<file path="src/rtl/wb_stage_pkg.sv">
// Shared constants and types for the writeback stage: widths, load funct3 codes,
// the arbitration select type and the load extension helpers.
package wb_pkg;

  localparam int XLEN = 32;
  localparam int NREG = 32;
  localparam int AW   = $clog2(NREG);

  localparam logic [2:0] F3_LB  = 3'b000;
  localparam logic [2:0] F3_LH  = 3'b001;
  localparam logic [2:0] F3_LW  = 3'b010;
  localparam logic [2:0] F3_LBU = 3'b100;
  localparam logic [2:0] F3_LHU = 3'b101;

  typedef enum logic [1:0] {
    SEL_NONE = 2'd0,
    SEL_ALU  = 2'd1,
    SEL_LSU  = 2'd2
  } wb_sel_e;

  function automatic logic [XLEN-1:0] ext8(input logic [7:0] b, input logic is_signed);
    return {{(XLEN-8){is_signed & b[7]}}, b};
  endfunction

  function automatic logic [XLEN-1:0] ext16(input logic [15:0] h, input logic is_signed);
    return {{(XLEN-16){is_signed & h[15]}}, h};
  endfunction

endpackage

</file>
<file path="src/rtl/wb_stage_if.sv">
// Bundles the ALU/LSU result handshakes, issue port, scoreboard and register-file
// write port of the writeback stage; slave is the stage, master is whoever drives it.
interface wb_stage_if;
  import wb_pkg::*;

  logic             alu_valid_i;
  logic             alu_ready_o;
  logic [AW-1:0]    alu_rd_addr_i;
  logic [XLEN-1:0]  alu_data_i;
  logic             lsu_valid_i;
  logic             lsu_ready_o;
  logic [AW-1:0]    lsu_rd_addr_i;
  logic [XLEN-1:0]  lsu_rdata_i;
  logic [2:0]       lsu_funct3_i;
  logic [1:0]       lsu_off_i;
  logic             issue_i;
  logic [AW-1:0]    issue_rd_i;
  logic [NREG-1:0]  busy_o;
  logic [AW-1:0]    rd_addr_o;
  logic [XLEN-1:0]  rd_data_o;
  logic             rd_wren_o;
  logic             load_err_o;

  modport slave (
    input  alu_valid_i, alu_rd_addr_i, alu_data_i,
    input  lsu_valid_i, lsu_rd_addr_i, lsu_rdata_i, lsu_funct3_i, lsu_off_i,
    input  issue_i, issue_rd_i,
    output alu_ready_o, lsu_ready_o, busy_o,
    output rd_addr_o, rd_data_o, rd_wren_o, load_err_o
  );

  modport master (
    output alu_valid_i, alu_rd_addr_i, alu_data_i,
    output lsu_valid_i, lsu_rd_addr_i, lsu_rdata_i, lsu_funct3_i, lsu_off_i,
    output issue_i, issue_rd_i,
    input  alu_ready_o, lsu_ready_o, busy_o,
    input  rd_addr_o, rd_data_o, rd_wren_o, load_err_o
  );

endinterface

</file>
<file path="src/rtl/wb_stage_load_align.sv">
// Combinational load data alignment: picks the addressed byte/half of the raw word,
// sign- or zero-extends it, and flags illegal funct3 codes and misaligned accesses.
module load_align
  import wb_pkg::*;
(
  input  logic [XLEN-1:0] i_rdata,
  input  logic [2:0]      i_funct3,
  input  logic [1:0]      i_off,
  output logic [XLEN-1:0] o_data,
  output logic            o_err
);

  logic [7:0]  w_byte;
  logic [15:0] w_half;

  always_comb begin
    w_byte = i_rdata[7:0];
    case (i_off)
      2'd0:    w_byte = i_rdata[7:0];
      2'd1:    w_byte = i_rdata[15:8];
      2'd2:    w_byte = i_rdata[23:16];
      2'd3:    w_byte = i_rdata[31:24];
      default: w_byte = i_rdata[7:0];
    endcase
    w_half = i_off[1] ? i_rdata[31:16] : i_rdata[15:0];
  end

  always_comb begin
    o_data = {XLEN{1'b0}};
    o_err  = 1'b0;
    case (i_funct3)
      F3_LB:  o_data = ext8(w_byte, 1'b1);
      F3_LBU: o_data = ext8(w_byte, 1'b0);
      F3_LH:  begin o_data = ext16(w_half, 1'b1); o_err = i_off[0]; end
      F3_LHU: begin o_data = ext16(w_half, 1'b0); o_err = i_off[0]; end
      F3_LW:  begin o_data = i_rdata;             o_err = (i_off != 2'd0); end
      default: begin o_data = {XLEN{1'b0}};       o_err = 1'b1; end
    endcase
  end

endmodule

</file>
<file path="src/rtl/wb_stage.sv">
// Writeback stage: arbitrates ALU vs LSU results with an anti-starvation limit,
// registers one register-file write per cycle and tracks pending writes in busy_o.
module wb_stage
  import wb_pkg::*;
#(
  parameter int STARVE_MAX = 3
) (
  input  logic       clk_i,
  input  logic       rst_i,
  wb_stage_if.slave  bus
);

  localparam int SW = $clog2(STARVE_MAX + 1);

  logic [SW-1:0]   r_starve;
  logic [AW-1:0]   r_rd_addr;
  logic [XLEN-1:0] r_rd_data;
  logic            r_rd_wren;
  logic            r_load_err;
  logic [NREG-1:0] r_busy;

  logic            w_alu_win;
  wb_sel_e         w_sel;
  logic [XLEN-1:0] w_ld_data;
  logic            w_ld_err;
  logic [NREG-1:0] w_busy_nxt;

  load_align u_align (
    .i_rdata  (bus.lsu_rdata_i),
    .i_funct3 (bus.lsu_funct3_i),
    .i_off    (bus.lsu_off_i),
    .o_data   (w_ld_data),
    .o_err    (w_ld_err)
  );

  // LSU wins unless it is idle or the ALU has already lost STARVE_MAX cycles in a row.
  always_comb begin
    w_alu_win = bus.alu_valid_i & (~bus.lsu_valid_i | (r_starve == SW'(STARVE_MAX)));
    w_sel     = SEL_NONE;
    if (rst_i)                w_sel = SEL_NONE;
    else if (w_alu_win)       w_sel = SEL_ALU;
    else if (bus.lsu_valid_i) w_sel = SEL_LSU;
    else                      w_sel = SEL_NONE;
  end

  assign bus.alu_ready_o = (w_sel == SEL_ALU);
  assign bus.lsu_ready_o = (w_sel == SEL_LSU);

  // Clear the accepted destination first so a same-cycle issue to it keeps the bit set.
  always_comb begin
    w_busy_nxt = r_busy;
    case (w_sel)
      SEL_ALU: w_busy_nxt[bus.alu_rd_addr_i] = 1'b0;
      SEL_LSU: w_busy_nxt[bus.lsu_rd_addr_i] = 1'b0;
      default: w_busy_nxt = r_busy;
    endcase
    w_busy_nxt[bus.issue_rd_i] = w_busy_nxt[bus.issue_rd_i] | bus.issue_i;
    w_busy_nxt[0] = 1'b0;
  end

  always_ff @(posedge clk_i) begin
    if (rst_i) begin
      r_starve   <= {SW{1'b0}};
      r_rd_addr  <= {AW{1'b0}};
      r_rd_data  <= {XLEN{1'b0}};
      r_rd_wren  <= 1'b0;
      r_load_err <= 1'b0;
      r_busy     <= {NREG{1'b0}};
    end else begin
      r_busy <= w_busy_nxt;
      if (bus.alu_valid_i && (w_sel != SEL_ALU)) begin
        r_starve <= (r_starve == SW'(STARVE_MAX)) ? r_starve : r_starve + SW'(1);
      end else begin
        r_starve <= {SW{1'b0}};
      end
      case (w_sel)
        SEL_ALU: begin
          r_rd_addr  <= bus.alu_rd_addr_i;
          r_rd_data  <= bus.alu_data_i;
          r_rd_wren  <= (bus.alu_rd_addr_i != {AW{1'b0}});
          r_load_err <= 1'b0;
        end
        SEL_LSU: begin
          r_rd_addr  <= bus.lsu_rd_addr_i;
          r_rd_data  <= w_ld_data;
          r_rd_wren  <= ~w_ld_err & (bus.lsu_rd_addr_i != {AW{1'b0}});
          r_load_err <= w_ld_err;
        end
        default: begin
          r_rd_wren  <= 1'b0;
          r_load_err <= 1'b0;
        end
      endcase
    end
  end

  assign bus.rd_addr_o  = r_rd_addr;
  assign bus.rd_data_o  = r_rd_data;
  assign bus.rd_wren_o  = r_rd_wren;
  assign bus.load_err_o = r_load_err;
  assign bus.busy_o     = r_busy;

endmodule
</file>
<file path="src/flat_wrapper.sv">
// flat-port wrapper written by rule: the top's interface ports become plain ports
module wb_stage_flat import wb_pkg::*;
#(
  parameter int STARVE_MAX = 3
)
  (clk_i, rst_i, bus_alu_valid_i, bus_alu_rd_addr_i, bus_alu_data_i, bus_lsu_valid_i, bus_lsu_rd_addr_i, bus_lsu_rdata_i, bus_lsu_funct3_i, bus_lsu_off_i, bus_issue_i, bus_issue_rd_i, bus_alu_ready_o, bus_lsu_ready_o, bus_busy_o, bus_rd_addr_o, bus_rd_data_o, bus_rd_wren_o, bus_load_err_o);
  wb_stage_if bus_i ();
  input  logic clk_i;
  input  logic rst_i;
  input wire logic [$bits(bus_i.alu_valid_i)-1:0] bus_alu_valid_i;
  input wire logic [$bits(bus_i.alu_rd_addr_i)-1:0] bus_alu_rd_addr_i;
  input wire logic [$bits(bus_i.alu_data_i)-1:0] bus_alu_data_i;
  input wire logic [$bits(bus_i.lsu_valid_i)-1:0] bus_lsu_valid_i;
  input wire logic [$bits(bus_i.lsu_rd_addr_i)-1:0] bus_lsu_rd_addr_i;
  input wire logic [$bits(bus_i.lsu_rdata_i)-1:0] bus_lsu_rdata_i;
  input wire logic [$bits(bus_i.lsu_funct3_i)-1:0] bus_lsu_funct3_i;
  input wire logic [$bits(bus_i.lsu_off_i)-1:0] bus_lsu_off_i;
  input wire logic [$bits(bus_i.issue_i)-1:0] bus_issue_i;
  input wire logic [$bits(bus_i.issue_rd_i)-1:0] bus_issue_rd_i;
  output wire logic [$bits(bus_i.alu_ready_o)-1:0] bus_alu_ready_o;
  output wire logic [$bits(bus_i.lsu_ready_o)-1:0] bus_lsu_ready_o;
  output wire logic [$bits(bus_i.busy_o)-1:0] bus_busy_o;
  output wire logic [$bits(bus_i.rd_addr_o)-1:0] bus_rd_addr_o;
  output wire logic [$bits(bus_i.rd_data_o)-1:0] bus_rd_data_o;
  output wire logic [$bits(bus_i.rd_wren_o)-1:0] bus_rd_wren_o;
  output wire logic [$bits(bus_i.load_err_o)-1:0] bus_load_err_o;
  assign bus_i.alu_valid_i = bus_alu_valid_i;
  assign bus_i.alu_rd_addr_i = bus_alu_rd_addr_i;
  assign bus_i.alu_data_i = bus_alu_data_i;
  assign bus_i.lsu_valid_i = bus_lsu_valid_i;
  assign bus_i.lsu_rd_addr_i = bus_lsu_rd_addr_i;
  assign bus_i.lsu_rdata_i = bus_lsu_rdata_i;
  assign bus_i.lsu_funct3_i = bus_lsu_funct3_i;
  assign bus_i.lsu_off_i = bus_lsu_off_i;
  assign bus_i.issue_i = bus_issue_i;
  assign bus_i.issue_rd_i = bus_issue_rd_i;
  assign bus_alu_ready_o = bus_i.alu_ready_o;
  assign bus_lsu_ready_o = bus_i.lsu_ready_o;
  assign bus_busy_o = bus_i.busy_o;
  assign bus_rd_addr_o = bus_i.rd_addr_o;
  assign bus_rd_data_o = bus_i.rd_data_o;
  assign bus_rd_wren_o = bus_i.rd_wren_o;
  assign bus_load_err_o = bus_i.load_err_o;
  wb_stage #(.STARVE_MAX(STARVE_MAX)) u_core (.clk_i(clk_i), .rst_i(rst_i), .bus(bus_i));
endmodule
</file>
<file path="config.mk">
export PLATFORM = asap7
export DESIGN_NAME = wb_stage_flat
export DESIGN_NICKNAME = d
export VERILOG_FILES = /design/src/rtl/wb_stage_pkg.sv /design/src/rtl/wb_stage_if.sv /design/src/rtl/wb_stage_load_align.sv /design/src/rtl/wb_stage.sv /design/src/flat_wrapper.sv
export SDC_FILE = /design/constraint.sdc
export NUM_CORES = 1
export LEC_CHECK = 0
export BUFFER_PORTS_ARGS = -buffer_cell BUFx2_ASAP7_75t_R
export CAP_MARGIN = 20
export CELL_PAD_IN_SITES_DETAIL_PLACEMENT = 0
export CELL_PAD_IN_SITES_GLOBAL_PLACEMENT = 1
export CORE_MARGIN = 3
export CORE_UTILIZATION = 41
export CORNER = TC
export CTS_CLUSTER_DIAMETER = 40
export DETAILED_ROUTE_END_ITERATION = 8
export MAX_ROUTING_LAYER = M5
export PLACE_DENSITY_LB_ADDON = 0.1
export SYNTH_ARGS = -nofsm -noshare
export SYNTH_HDL_FRONTEND = slang
export SYNTH_SLANG_ARGS = --single-unit
</file>
<file path="constraint.sdc">
# times in ps, capacitances in fF
create_clock -name clk_i -period 480 [get_ports clk_i]
set_input_delay 96 -clock clk_i [delete_from_list [all_inputs] [get_ports clk_i]]
set_output_delay 96 -clock clk_i [all_outputs]
set_load 3 [all_outputs]
</file>
## After elaboration in Yosys (flattened, before gate mapping)

Cells that the tools add are included.

- Bits of input ports: 89
- Bits in registers: 73
- Logic and storage cells: 71

- Eq/ne operators: 11
- Magnitude comparators: 6
- Bitwise operators: 12
- Muxes and demuxes: 20
- Reduce and logical (&&, ||, !) cells: 14
- Add/sub/neg operators: 1

Operator list:

| operator | count |
|---|---|
| $pmux W32 S5 | 1 |
| $pmux W32 S2 | 2 |
| $and A32 B32 Y32 | 2 |
| $not A32 Y32 | 2 |
| $bwmux W32 | 1 |
| $pmux W8 S4 | 1 |
| $lt A5 B6 Y1 const B | 3 |
| $mux W16 | 1 |
| $demux W1 S5 | 3 |
| $ge A5 B1 Y1 const B | 3 |
| $pmux W5 S2 | 1 |
| $reduce_bool A5 Y1 | 2 |
| $eq A2 B2 Y1 const B | 4 |
| $reduce_or A2 Y1 | 4 |
| $eq A3 B3 Y1 const B | 2 |
| $mux W2 | 3 |
| $bmux W1 S5 | 1 |
| $eq A2 B1 Y1 const B | 2 |
| $logic_and A1 B1 Y1 | 4 |
| $mux W1 | 4 |
| $not A1 Y1 | 4 |
| $reduce_bool A2 Y1 | 2 |
| $eq A3 B1 Y1 const B | 1 |
| $eq A3 B2 Y1 const B | 1 |
| 8 further kinds | 10 |

## Depth between registers and ports, before layout

Gate-level depths: netlist of the first run.

- Word-level depth: 11
- Gate-level depth with buffers: 13
- Gate-level depth less buffers: 10

## Modules after synthesis

From an unflattened synthesis of the first run, not the netlist that was laid out.

- Cell total of the unflattened synthesis: 729
- Area total of the unflattened synthesis: 81.735 um^2

Modules (own cells, without submodules):

| module | cells each | instances | area an instance (um^2) |
|---|---|---|---|
| wb_stage | 635 | 1 | 71.763 |
| load_align | 94 | 1 | 9.973 |

## Worst setup path before layout of the first run

OpenSTA, ideal clock, no wires.

- Path kind: input -> register
- Start: in rst_i
- End: reg u_core.r_busy[15], in the netlist u_core.bus.busy_o[15]
- Data arrival time: 438.9 ps
- Setup time: 6.8 ps
- Stages: 12
- Setup slack: 34.4 ps
- Required time: 473.2 ps
- Buffers on the path: 3
- Cell sequence: BUFx6f -> AO211x2 -> INVx2 -> BUFx6f -> OR4x1 -> AO21x1 -> AND3x1 -> OR4x1 -> OA211x2 -> OR4x2 -> BUFx6f -> OA211x2

- Cells in the longest elaborated chain, start to end: 7
- Elaborated cells between the ends (all ways): 8
- Those cells by class: 2 x eq/ne; 5 x mux; 1 x bitwise

Ends and longest elaborated chain:

| item | line | text |
|---|---|---|
| start: declaration | flat_wrapper.sv:9 | `input logic rst_i;` |
| $mux W2 | wb_stage.sv:40 | `if (rst_i) w_sel = SEL_NONE;` |
| $eq A2 B2 Y1 / $eq A2 B1 Y1 (equally long branches) | wb_stage.sv:52 | `case (w_sel)` |
| $pmux W32 S2 | wb_stage.sv:52 |  |
| $bmux W1 S5 | wb_stage.sv:57 | `w_busy_nxt[bus.issue_rd_i] = w_busy_nxt[bus.issue_rd_i] \| bus.issue_i;` |
| $mux W1 (not written as such) | wb_stage.sv:57 |  |
| $or A1 B1 Y1 | wb_stage.sv:57 |  |
| $bwmux W32 | wb_stage.sv:57 |  |
| end signal: assignment | wb_stage.sv:68 | `r_busy <= {NREG{1'b0}};` |
| end signal: assignment | wb_stage.sv:70 | `r_busy <= w_busy_nxt;` |
| end: declaration | wb_stage.sv:20 | `logic [NREG-1:0] r_busy;` |

Several ways; a longest one is shown, not always the timed one. The select of a mux whose other input is x is not followed.
A chain may end at the register's enable or synchronous reset.

## Worst setup path in the final report of the first run

- Start: reg u_core.r_starve[0]
- End: reg u_core.r_busy[26], in the netlist u_core.bus.busy_o[26]

- Cells in the longest elaborated chain, start to end: 11
- Elaborated cells between the ends (all ways): 12
- Those cells by class: 3 x eq/ne; 6 x mux; 3 x bitwise

Ends and longest elaborated chain:

| item | line | text |
|---|---|---|
| start: declaration | wb_stage.sv:15 | `logic [SW-1:0] r_starve;` |
| start signal: assignment | wb_stage.sv:63 | `r_starve <= {SW{1'b0}};` |
| start signal: assignment | wb_stage.sv:72 | `r_starve <= (r_starve == SW'(STARVE_MAX)) ? r_starve : r_starve + SW'(1);` |
| start signal: assignment | wb_stage.sv:74 | `r_starve <= {SW{1'b0}};` |
| $eq A2 B2 Y1 * | wb_stage.sv:38 | `w_alu_win = bus.alu_valid_i & (~bus.lsu_valid_i \| (r_starve == SW'(STARVE_MAX)));` |
| $or A1 B1 Y1 * | wb_stage.sv:38 |  |
| $and A1 B1 Y1 * | wb_stage.sv:38 |  |
| $mux W2 * | wb_stage.sv:41 | `else if (w_alu_win) w_sel = SEL_ALU;` |
| $mux W2 * | wb_stage.sv:40 |  |
| $eq A2 B2 Y1 / $eq A2 B1 Y1 (equally long branches) | wb_stage.sv:52 |  |
| $pmux W32 S2 * | wb_stage.sv:52 |  |
| $bmux W1 S5 | wb_stage.sv:57 |  |
| $mux W1 (not written as such) | wb_stage.sv:57 |  |
| $or A1 B1 Y1 | wb_stage.sv:57 |  |
| $bwmux W32 * | wb_stage.sv:57 |  |

Every way passes the cells marked *; elsewhere a longest branch is shown, timed or not. The select of a mux whose other input is x is not followed.

==> results of run 1 <==
[cell families (layout without fill, tap and decap cells)]
group,after synthesis,count (layout),share of synthesized area
AO/OA/AOI/OAI,231,231,0.325
AND/OR/NAND/NOR,259,259,0.294
flip-flops,72,72,0.267
other,1,1,0.000555
buffers and inverters,157,294,0.111
XOR/XNOR,1,1,0.00204
[flip-flops by register name (all words and copies together) (netlist names)]
name / flops
u_core.bus.rd_data_o: 32
u_core.r_starve: 2
u_core.bus.rd_wren_o: 1
u_core.bus.busy_o: 31
u_core.bus.rd_addr_o: 5
u_core.bus.load_err_o: 1
[critical path: cells and delay by family, from the launching register on]
family,cells,cell delay [ps]
compound gates,4,133
buf+inv,2,52
flops,1,66
simple gates,5,179
[Yosys cell counts]
library cell,instances
AO32x1,12
DFFHQNx1,72
AO222x2,2
BUFx3,2
OA211x2,70
OR4x1,12
INVx1,100
AOI21x1,2
OAI21x1,23
OR4x2,1
OA22x2,1
AOI22x1,1
BUFx6f,3
OR2x2,46
AND3x1,71
NOR2x1,12
XOR2x2,1
AND4x1,20
OA33x2,1
AO221x1,13
OAI22x1,3
AO211x2,1
OR3x1,45
TIELOx1,1
OA21x2,21
AO22x1,1
BUFx2,51
NAND2x1,36
AND2x2,16
AO21x1,74
INVx2,1
AOI211x1,6
[worst max-delay path by stage]
stage	slack, ps	to	depth (start not counted)	from
finish	38	u_core.bus.busy_o[26]$_SDFF_PP0_	11	u_core.r_starve[0]$_SDFFE_PP0N_
global route	27	u_core.bus.busy_o[26]$_SDFF_PP0_	11	u_core.r_starve[0]$_SDFFE_PP0N_
CTS	44	u_core.bus.busy_o[26]$_SDFF_PP0_	11	u_core.r_starve[0]$_SDFFE_PP0N_
detailed placement	8	u_core.bus.busy_o[7]$_SDFF_PP0_	12	bus_lsu_valid_i
global placement	12	u_core.bus.busy_o[22]$_SDFF_PP0_	12	bus_lsu_valid_i
floorplan	34	u_core.bus.busy_o[15]$_SDFF_PP0_	12	rst_i
[layout by cell type (no fill, tap or decap), types with 5 or more instances in the layout]
master / synthesis / layout
DFFHQNx1: 72 / 72
NOR2x1: 12 / 12
BUFx4: 0 / 9
AND3x1: 71 / 71
AOI211x1: 6 / 6
OA211x2: 70 / 70
OA21x2: 21 / 21
OAI21x1: 23 / 23
AND2x2: 16 / 16
AND4x1: 20 / 20
NAND2x1: 36 / 36
OR3x1: 45 / 45
BUFx2: 51 / 160
INVx1: 100 / 100
AO21x1: 74 / 74
BUFx3: 2 / 12
AO221x1: 13 / 13
AO32x1: 12 / 12
OR2x2: 46 / 46
BUFx6f: 3 / 5
OR4x1: 12 / 12
[layout make-up]
cell class	instances	area, sq um
well taps	100	2.92
fillers	1041	93.3
repair buffers	177	13.4
multi-input cells	491	48.9
inverters	101	4.43
clock inverters	5	0.802
tie cells	1	0.0437
clock buffers	11	1.79
flip-flops and latches	72	21.0
[metrics by stage]
step                      power, mW  hold WS (ps)  std cells  worst slack, ps   util
after floorplan               0.290          56.1        721             34.4      -
after global placement        0.325          58.5        942             12.5  0.486
after detailed placement      0.326          58.2        942             7.74  0.486
after CTS                     0.486          39.8        958             44.1  0.500
after global routing          0.499          37.6        958             26.8  0.500
final                         0.484          40.2        958             37.8  0.500
[power by group]
part | leakage, nW | switching (mW) | internal (mW)
Sequential | 16.1 | 0.00407 | 0.188
Combinational | 66.1 | 0.0710 | 0.0557
Clock | 3.29 | 0.0826 | 0.0830
Total | 85.5 | 0.158 | 0.327
[per-layer routing]
metal,track usage,share of wire,vias to the layer above
M4,0.0370,0.13,144
M5,0.0392,0.087,0
M7,-,0,-
M2,0.169,0.36,3886
M1,-,-,2826
M6,-,0,0
M3,0.138,0.42,575
==> summary.md, run 1 <==
| Metric | Value |
|---|---|
| Status | finished, final reports clean |
| Largest area contributor in the netlist | DFFHQNx1 |
| Required time of the critical path | 541 ps |
| Area Growth Syn to Fin | 18.6% |
| Setup crit start kind | register |
| MaxCap Viol Count | 0 |
| Die Y | 19.9 um |
| Area after DPL | 90.8 sq um |
| Vias per std cell | 7.76 |
| Grt ovf | 0 |
| Seq/Total Area, Yosys | 0.267 |
| Final period util | 0.921 |
| Fin crit period | 442 ps |
| Peak VDD IR | 1.85 mV |
| CP max stage delay | 71 ps |
| Top-level port count | 162 |
| HP Class | input port to register |
| Clk_skew | 5.00 ps |
| Min-Delay Endpoint | u_core.bus.rd_data_o[7]$_SDFFE_PP0P_ |
| Syn Nets | 810 |
| DRC | 0 |
| RD Place Congestion | 0.678 |
| Diode count | 0 |
| CP max stage cell | OR4x2 |
| Static leakage | 85.5 nW |
| Crit end category | register |
| Post-synth cell types | 32 |
| DRT Pass-1 Iters | 4 |
| # port buffers | 160 |
| Worst R2R Path Depth | 11 |
| DRT iter0 DRCs | 355 |
| M3 wire length | 1110 um |
| Largest cells by area after synthesis | DFFHQNx1, OA211x2, AO21x1, AND3x1, INVx1 |
| RSZ-0062 raised after global routing | no |
| CORE AREA | 187 sq um |
| Largest net degree at the start of global routing | 67 |
| Clock sinks | 72 |
| Die ar. | 394 sq um |
| Fmax | 2260 MHz |
| Post-Synthesis Cells | 721 |
| Post-Route WL | 2660 um |
| Antenna Violating Nets Remaining | 0 |
| Max-Slew Margin vs Limit | 0.629 |
| Share of cells above drive strength 1 | 0.413 |
| Yosys warnings | 1 |
| First-pass GRT wire length | 3830 um |
| Hold buffer count at CTS | 0 |
| M2 Routed Length | 968 um |
| Synth top area share | 0.267 |
| Netlist Area Pre-Place | 78.7 sq um |
| Syn Area/Cell | 0.109 sq um |
| Post-DP HPWL | 2140 um |
| Clock transition at the registers of the reported paths | 29 ps |
| Setup TNS | 0 ps |
| Min-delay src | rst_i |
| Total GRT Usage | 0.101 |
| # rows | 50 |
| Setup CP Type | register to register |
| Post-CTS setup buffers | 0 |
| M4 WL post-DR | 353 um |
| H-tree depth | 3 |
| Clk buf depth | 2 |
| Routed vias | 7431 |
| Crit path arrival time | 503 ps |
| Final Setup Violations | 0 |
| CTS root buf | BUFx4 |
| Clock latency on the worst-skew pair | 67 ps |
| Initial Utilization | 0.422 |
| Yosys reg bits | 72 |
| Reg-to-reg slack, setup | 38 ps |
| Worst Path Max Fanout | 19 |
| CP Cell Sequence | NOR2x1 -> AO211x2 -> INVx2 -> BUFx6f -> AND3x1 -> OAI21x1 -> AND3x1 -> OR4x1 -> OA211x2 -> OR4x2 -> OA211x2 |
| Post-layout net count | 942 |
| Number of buffers created by CTS | 9 |
| Number of gates resized after cts | 0 |
| Final Hold Violating Endpoints | 0 |
| Post-route cell area | 93.4 sq um |
| RR Startpoint | u_core.r_starve[0]$_SDFFE_PP0N_ |
| Final Max Tran Viols | 0 |
| Worst slew pin tran | 119 ps |
| Die Width | 19.9 um |
| CTS tree | done |
| PD cells | 5190 nW/um^2 |
| WL per Instance | 2.78 um |
| Worst r2r dst | u_core.bus.busy_o[26]$_SDFF_PP0_ |
| Number of global-route vias before repair | 6612 |
| Hold path depth | 2 |
(Power assumes the default switching activity.)
==> inputs of run 2 (changes only) <==
ABC_AREA = 1   (was not set)
CORE_UTILIZATION = 42   (was 41)
clock period = 470 ps   (was 480 ps; I/O delays follow)
==> summary.md, run 2 <==
| Metric | Value |
|---|---|
| Crit path arrival time | 336 ps (-167 ps) |
| DRT iter0 DRCs | 127 (-64%) |
| Final Setup Violations | 0 (unchanged) |
| Top-level port count | 162 (unchanged) |
| Final Max Tran Viols | 0 (unchanged) |
| HP Class | input port to register |
| Power consumption | 0.509 mW (+5.0%) |
| Inst Count DP | 1040 (+10%) |
| Post-DP HPWL | 2230 um (+4.2%) |
| Antenna Violating Nets Remaining | 0 (unchanged) |
| Fmax | 2320 MHz |
| Grt ovf | 0 (unchanged) |
| Largest net degree at the start of global routing | 59 (-12%) |
| Peak VDD IR | 1.62 mV (-12%) |
| Post-Synthesis Cells | 808 (+12%) |
| Most frequent cell after synthesis | INVx1 |
| Largest register FFs | 32 (unchanged) |
| Post-Route WL | 2750 um (+3.4%) |
| Yosys warnings | 1 (unchanged) |
| # port buffers | 160 (unchanged) |
| Commonest cells after routing, fill and taps aside | BUFx2, INVx1, NOR2x1, AOI21x1, OAI21x1 |
| Vias per std cell | 6.98 (-10%) |
| Status | finished, final reports clean |
| Clk buf depth | 2 (unchanged) |
| M3 Usage GRT | 0.152 (+0.0142) |
| Initial Utilization | 0.436 (+0.0140) |
| Buf/Inv on CP | 3 (+1) |
| Post-synth cell types | 27 (-16%) |
| H-tree depth | 3 (unchanged) |
| Global routing usage on M4 | 0.0273 (-0.00975) |
| CTS root buf | BUFx4 |
| Hold path depth | 2 (unchanged) |
| Setup TNS | 0 ps (unchanged) |
| Routed vias | 7359 (-0.97%) |
| MaxCap Viol Count | 0 (unchanged) |
| Diode count | 0 (unchanged) |
| DRC | 0 (unchanged) |
| Syn Nets | 897 (+11%) |
| Most used DFF post-synth | DFFHQNx1 |
| Die Width | 20.5 um (+3.3%) |
| DRT Pass-1 Iters | 4 (unchanged) |
| Final Core Density | 0.507 (+0.00650) |
| Worst Path Max Fanout | 34 (+15) |
| CORE AREA | 203 sq um (+8.9%) |
| Die Y | 20.5 um (+3.3%) |
| Total GRT Usage | 0.0986 (-0.00256) |
| Worst slew pin tran | 239 ps (+121 ps) |
| Clock sinks | 72 (unchanged) |
| Clock latency on the worst-skew pair | 65 ps (-2 ps) |
| Largest cells by area after synthesis | DFFHQNx1, AOI21x1, OAI21x1, NOR2x1, OA21x2 |
| Number of global-route vias before repair | 6903 (+4.4%) |
| Syn Area/Cell | 0.110 sq um (+0.38%) |
| CP Cell Sequence | NOR2x1 -> AOI21x1 -> BUFx6f -> BUFx3 -> BUFx2 |
| Netlist Area Pre-Place | 88.6 sq um (+12%) |
| CP max stage cell | DFFHQNx1 |
| CP max stage delay | 64 ps (-7 ps) |
| Final Hold Violating Endpoints | 0 (unchanged) |
| Number of gates resized after cts | 0 (unchanged) |
| Clk_skew | 5.13 ps (+0.128 ps) |
| Share of flip-flops with an asynchronous set or reset | 0 (unchanged) |
| # rows | 52 (+4.0%) |
| Synth cell count leaders | INVx1, NOR2x1, AOI21x1 |
| Commonest non-fill, non-tap cell in the layout | BUFx2 |
| RR Startpoint | u_core.r_starve[0]$_SDFFE_PP0N_ |
| Largest area contributor in the netlist | DFFHQNx1 |
| Hold_ws | 47.4 ps (+7.19 ps) |
| Required time of the critical path | 376 ps (-165 ps) |
| Clock transition at the registers of the reported paths | 27 ps (-2 ps) |
| Synth top area share | 0.237 (-0.0296) |
| Yosys reg bits | 72 (unchanged) |
| Post-layout net count | 1036 (+10%) |
| Worst R2R Path Depth | 14 (+3) |
| Busiest grt layer | M2 |
| First-pass GRT wire length | 4020 um (+4.9%) |
| WL per Instance | 2.61 um (-6.1%) |
| Final period util | 0.915 |
| Crit end category | output port |
| Die ar. | 421 sq um (+6.8%) |
| Hold buffer count at CTS | 0 (unchanged) |
| Final std cells w/o fill | 1055 (+10%) |
| Setup CP Type | register to output port |
| Max-Slew Margin vs Limit | 0.252 (-0.377) |
| Worst path depth | 5 (-6) |
| Static leakage | 85.5 nW (about the same) |
| RD Place Congestion | 0.657 (-3.1%) |
| M2 Resource Use GR | 0.164 (-0.00487) |
| Fin crit period | 430 ps |
| Number of buffers created by CTS | 9 (unchanged) |
| Area Growth Syn to Fin | 16.2% |
| Post-CTS setup buffers | 0 (unchanged) |
| Cell family with most CP delay | buffers and inverters |
| RSZ-0062 raised after global routing | no |
| Setup crit start kind | register |
| Critical Path Start | u_core.r_starve[0]$_SDFFE_PP0N_ |
| PD cells | 4940 nW/um^2 (-4.8%) |
| Seq/Total Area, Yosys | 0.237 (-0.0296) |
| Min-delay src | bus_lsu_valid_i |
| CTS tree | done |
| Share of cells above drive strength 1 | 0.335 (-0.0772) |
-- run 2: changes by cell type in the layout (fill, tap and decap cells not counted), moves of 25 or more --
cell and change:
OA21x2 +44, AOI21x1 +87, AND3x1 -61, OA22x2 +25
INVx1 +43, OA211x2 -70, OR3x1 -39, OR2x2 -45
OAI21x1 +55, NOR2x1 +88
-- run 2: through the flow --
stage	setup WS [ps]	instance area, sq um
2_1_floorplan	93.3	88.6
3_3_place_gp	36.3	101
3_5_place_dp	31.7	101
4_1_cts	55.6	103
5_1_grt	29.1	103
6_report	39.9	103
-- run 2: worst reg2reg max path: cells and delay by family (launching register included) --
family                 cells  stage delay, ps
AO/OA/AOI/OAI              5             114
AND/OR/NAND/NOR            6             108
buffers and inverters      3              90
flip-flops                 1              64
-- run 2: path summary, 6_finish.rpt --
check                                endpoint  slack [ps]
max                           bus_lsu_ready_o          40
min           u_core.r_starve[1]$_SDFFE_PP0N_          47
max reg2reg  u_core.bus.busy_o[20]$_SDFF_PP0_          79
min reg2reg   u_core.r_starve[0]$_SDFFE_PP0N_          65
-- run 2: logic make-up after synthesis --
| kind of cell | count (synthesis) | share of synthesized area |
|---|---|---|
| other | 1 | 0.000494 |
| AOI/OAI and AO/OA | 336 | 0.429 |
| buffers and inverters | 202 | 0.127 |
| and+or+nand+nor | 197 | 0.207 |
| DFF | 72 | 0.237 |
-- run 2: area by class of cell --
class	instances	area, sq um
inverter	147	6.49
timing repair buffer	183	14.0
multi-input combinational	533	56.3
tie	1	0.0437
sequential	72	21.0
tap	104	3.03
clock inverter	2	0.175
fill	1197	100
clock buffer	13	1.97
-- run 2: layer usage --
metal	vias up	routed length, um	share of wire
M1	2931	-	-
M2	3952	1090	0.40
M3	389	1290	0.47
M4	87	237	0.086
M5	0	134	0.049
M6	0	0	0
M7	-	0	0
-- run 2: report_power, final --
part | switching, mW | total, mW | internal (mW) | leakage (nW)
Clock | 0.0714 | 0.156 | 0.0844 | 2.92
Combinational | 0.0940 | 0.158 | 0.0635 | 66.5
Sequential | 0.00342 | 0.195 | 0.192 | 16.1
==> inputs of run 3 (changes only) <==
CELL_PAD_IN_SITES_DETAIL_PLACEMENT = not set   (was 0)
CELL_PAD_IN_SITES_GLOBAL_PLACEMENT = not set   (was 1)
CORE_ASPECT_RATIO = 0.75   (was not set)
CORE_UTILIZATION = 56   (was 42)
PLACE_DENSITY = 0.83   (was not set)
PLACE_DENSITY_LB_ADDON = not set   (was 0.1)
SETUP_SLACK_MARGIN = 40.0   (was not set)
==> summary.md, run 3 (synthesis results as in run 2) <==
| Metric | Value |
|---|---|
| MaxCap Viol Count | 0 (unchanged) |
| CP max stage cell | DFFHQNx1 |
| Die Width | 20.5 um (unchanged) |
| Setup TNS | 0 ps (unchanged) |
| Die ar. | 347 sq um (-18%) |
| Setup crit start kind | register |
| CP Cell Sequence | INVx1 -> NAND2x1 -> OAI21x1 -> BUFx10 -> AOI21x1 -> OAI21x1 -> NOR2x1 -> NOR2x1 -> AOI21x1 -> NOR2x1 -> NAND2x1 -> NOR2x2 -> BUFx3 -> AOI21x1 |
| Filler Cell Count | 891 (-26%) |
| Clock sinks | 72 (unchanged) |
| HP Class | input port to register |
| Routed vias | 7584 (+3.1%) |
| Peak VDD IR | 1.87 mV (+16%) |
| Clk buf depth | 2 (unchanged) |
| Worst slew pin tran | 217 ps (-22.5 ps) |
| Worst Path Max Fanout | 39 (+15%) |
| Share of cells above drive strength 1 | 0.333 (-0.00210) |
| H-tree depth | 3 (unchanged) |
| Min-Delay Endpoint | u_core.r_starve[1]$_SDFFE_PP0N_ |
| Final Setup Violations | 0 (unchanged) |
| M3 wire length | 979 um (-24%) |
| Top-level port count | 162 (unchanged) |
| Max-Slew Margin vs Limit | 0.322 (+0.0704) |
| WL per Instance | 2.49 um (-4.4%) |
| Hold path depth | 2 (unchanged) |
| Fin crit period | 387 ps (-43.2 ps) |
| Number of gates resized after cts | 0 (unchanged) |
| # port buffers | 160 (unchanged) |
| Die Y | 16.9 um (-18%) |
| Largest register FFs | 32 (unchanged) |
| PD cells | 4870 nW/um^2 (-1.5%) |
| Clk_skew | 4.74 ps (-0.390 ps) |
| Vias per std cell | 7.39 (+6.0%) |
| Worst R2R Path Depth | 14 (unchanged) |
| DRT iter0 DRCs | 207 (+63%) |
| Setup CP Type | register to register |
| Post-layout net count | 1032 (-0.39%) |
| Power consumption | 0.497 mW (-2.4%) |
| Seq. cell area | 21.0 sq um (unchanged) |
| Clock transition at the registers of the reported paths | 27 ps (about the same) |
| # rows | 39 (-25%) |
| Diode count | 0 (unchanged) |
| Hold buffer count at CTS | 0 (unchanged) |
| Total GRT Usage | 0.111 (+0.0126) |
| Post-CTS setup buffers | 0 (unchanged) |
| Initial Utilization | 0.581 (+0.145) |
| Required time of the critical path | 521 ps (+145 ps) |
| CTS root buf | BUFx4 |
| M4 WL post-DR | 432 um (+82%) |
| CORE AREA | 152 sq um (-25%) |
| Number of global-route vias before repair | 6649 (-3.7%) |
| CP max stage delay | 64 ps (about the same) |
| CTS tree | done |
| Crit end category | register |
| Dpl ws | 41.9 ps (+10.2 ps) |
| Antenna Violating Nets Remaining | 0 (unchanged) |
| Commonest non-fill, non-tap cell in the layout | BUFx2 |
| Final Max Tran Viols | 0 (unchanged) |
| DRT Pass-1 Iters | 6 (+2) |
| Post-Route WL | 2560 um (-7.0%) |
| Reg-to-reg slack, setup | 83 ps (+4 ps) |
| Min-delay src | bus_lsu_valid_i |
| DRC | 0 (unchanged) |
| Largest net degree at the start of global routing | 59 (unchanged) |
| Status | finished, final reports clean |
| Buf/Inv on CP | 3 (unchanged) |
| First-pass GRT wire length | 3760 um (-6.4%) |
| RR Startpoint | u_core.r_starve[0]$_SDFFE_PP0N_ |
| Fmax | 2580 MHz (+11%) |
| Clock latency on the worst-skew pair | 66 ps (about the same) |
| Commonest cells after routing, fill and taps aside | BUFx2, INVx1, NOR2x1, AOI21x1, OAI21x1 |
| Footprint of the multi-input gates | 56.3 sq um (unchanged) |
| RSZ-0062 raised after global routing | no |
| Final period util | 0.823 (-0.0918) |
| Crit path arrival time | 438 ps (+102 ps) |
| Worst r2r dst | u_core.bus.busy_o[6]$_SDFF_PP0_ |
| Number of buffers created by CTS | 9 (unchanged) |
| RD Place Congestion | 0.662 (+0.84%) |
| Cell family with most CP delay | simple AND/OR/NAND/NOR gates |
| M2 Routed Length | 915 um (-16%) |
| Grt ovf | 0 (unchanged) |
| Area Growth Syn to Fin | 15.2% |
| Static leakage | 85.0 nW (-0.67%) |
| Setup ws final | 83.0 ps (+43.2 ps) |
| Final Hold Violating Endpoints | 0 (unchanged) |
| Post-DP HPWL | 2060 um (-7.8%) |
==> run 3: routing by layer <==
layer / vias to the layer above / share of wire / track usage
M2: 3823 / 0.36 / 0.205
M7: - / 0 / -
M6: 0 / 0 / -
M4: 154 / 0.17 / 0.0361
M3: 683 / 0.38 / 0.136
M1: 2924 / - / -
M5: 0 / 0.091 / 0.0445
==> run 3: worst max-delay path by stage <==
stage	from	end	slack [ps]	cells past startpoint
final	u_core.r_starve[0]$_SDFFE_PP0N_	u_core.bus.busy_o[6]$_SDFF_PP0_	83	14
after floorplan	bus_alu_rd_addr_i[2]	u_core.bus.busy_o[12]$_SDFF_PP0_	93	14
after detailed placement	bus_lsu_rd_addr_i[0]	u_core.bus.busy_o[31]$_SDFF_PP0_	42	15
after global placement	bus_alu_valid_i	u_core.bus.busy_o[1]$_SDFF_PP0_	46	15
after CTS	u_core.r_starve[0]$_SDFFE_PP0N_	bus_lsu_ready_o	84	4
after global routing	u_core.r_starve[0]$_SDFFE_PP0N_	bus_lsu_ready_o	76	4
==> run 3: metrics by stage <==
| stage | area [sq um] | hold WS (ps) | std cells | utilization |
|---|---|---|---|---|
| 3_5_place_dp | 99.8 | 62.7 | 1010 | 0.655 |
| 6_report | 102 | 45.6 | 1026 | 0.670 |
| 5_1_grt | 102 | 41.8 | 1026 | 0.670 |
| 2_1_floorplan | 88.6 | 59.6 | 808 | - |
| 3_3_place_gp | 99.8 | 62.6 | 1010 | 0.655 |
| 4_1_cts | 102 | 42.4 | 1026 | 0.670 |
==> run 3: final cells by class <==
class / count / area share
multi-input cells: 533 / 0.552
flip-flops and latches: 72 / 0.206
repair buffers: 179 / 0.135
inverters: 147 / 0.0636
well taps: 78 / 0.0223
clock buffers: 11 / 0.0144
clock inverters: 5 / 0.00729
tie cells: 1 / 0.000429
==> run 3: power by group <==
part / switching [mW] / internal, mW / total [mW]
clock: 0.0783 / 0.0664 / 0.145
sequential: 0.00344 / 0.192 / 0.195
combinational: 0.0934 / 0.0631 / 0.157
total: 0.175 / 0.322 / 0.497
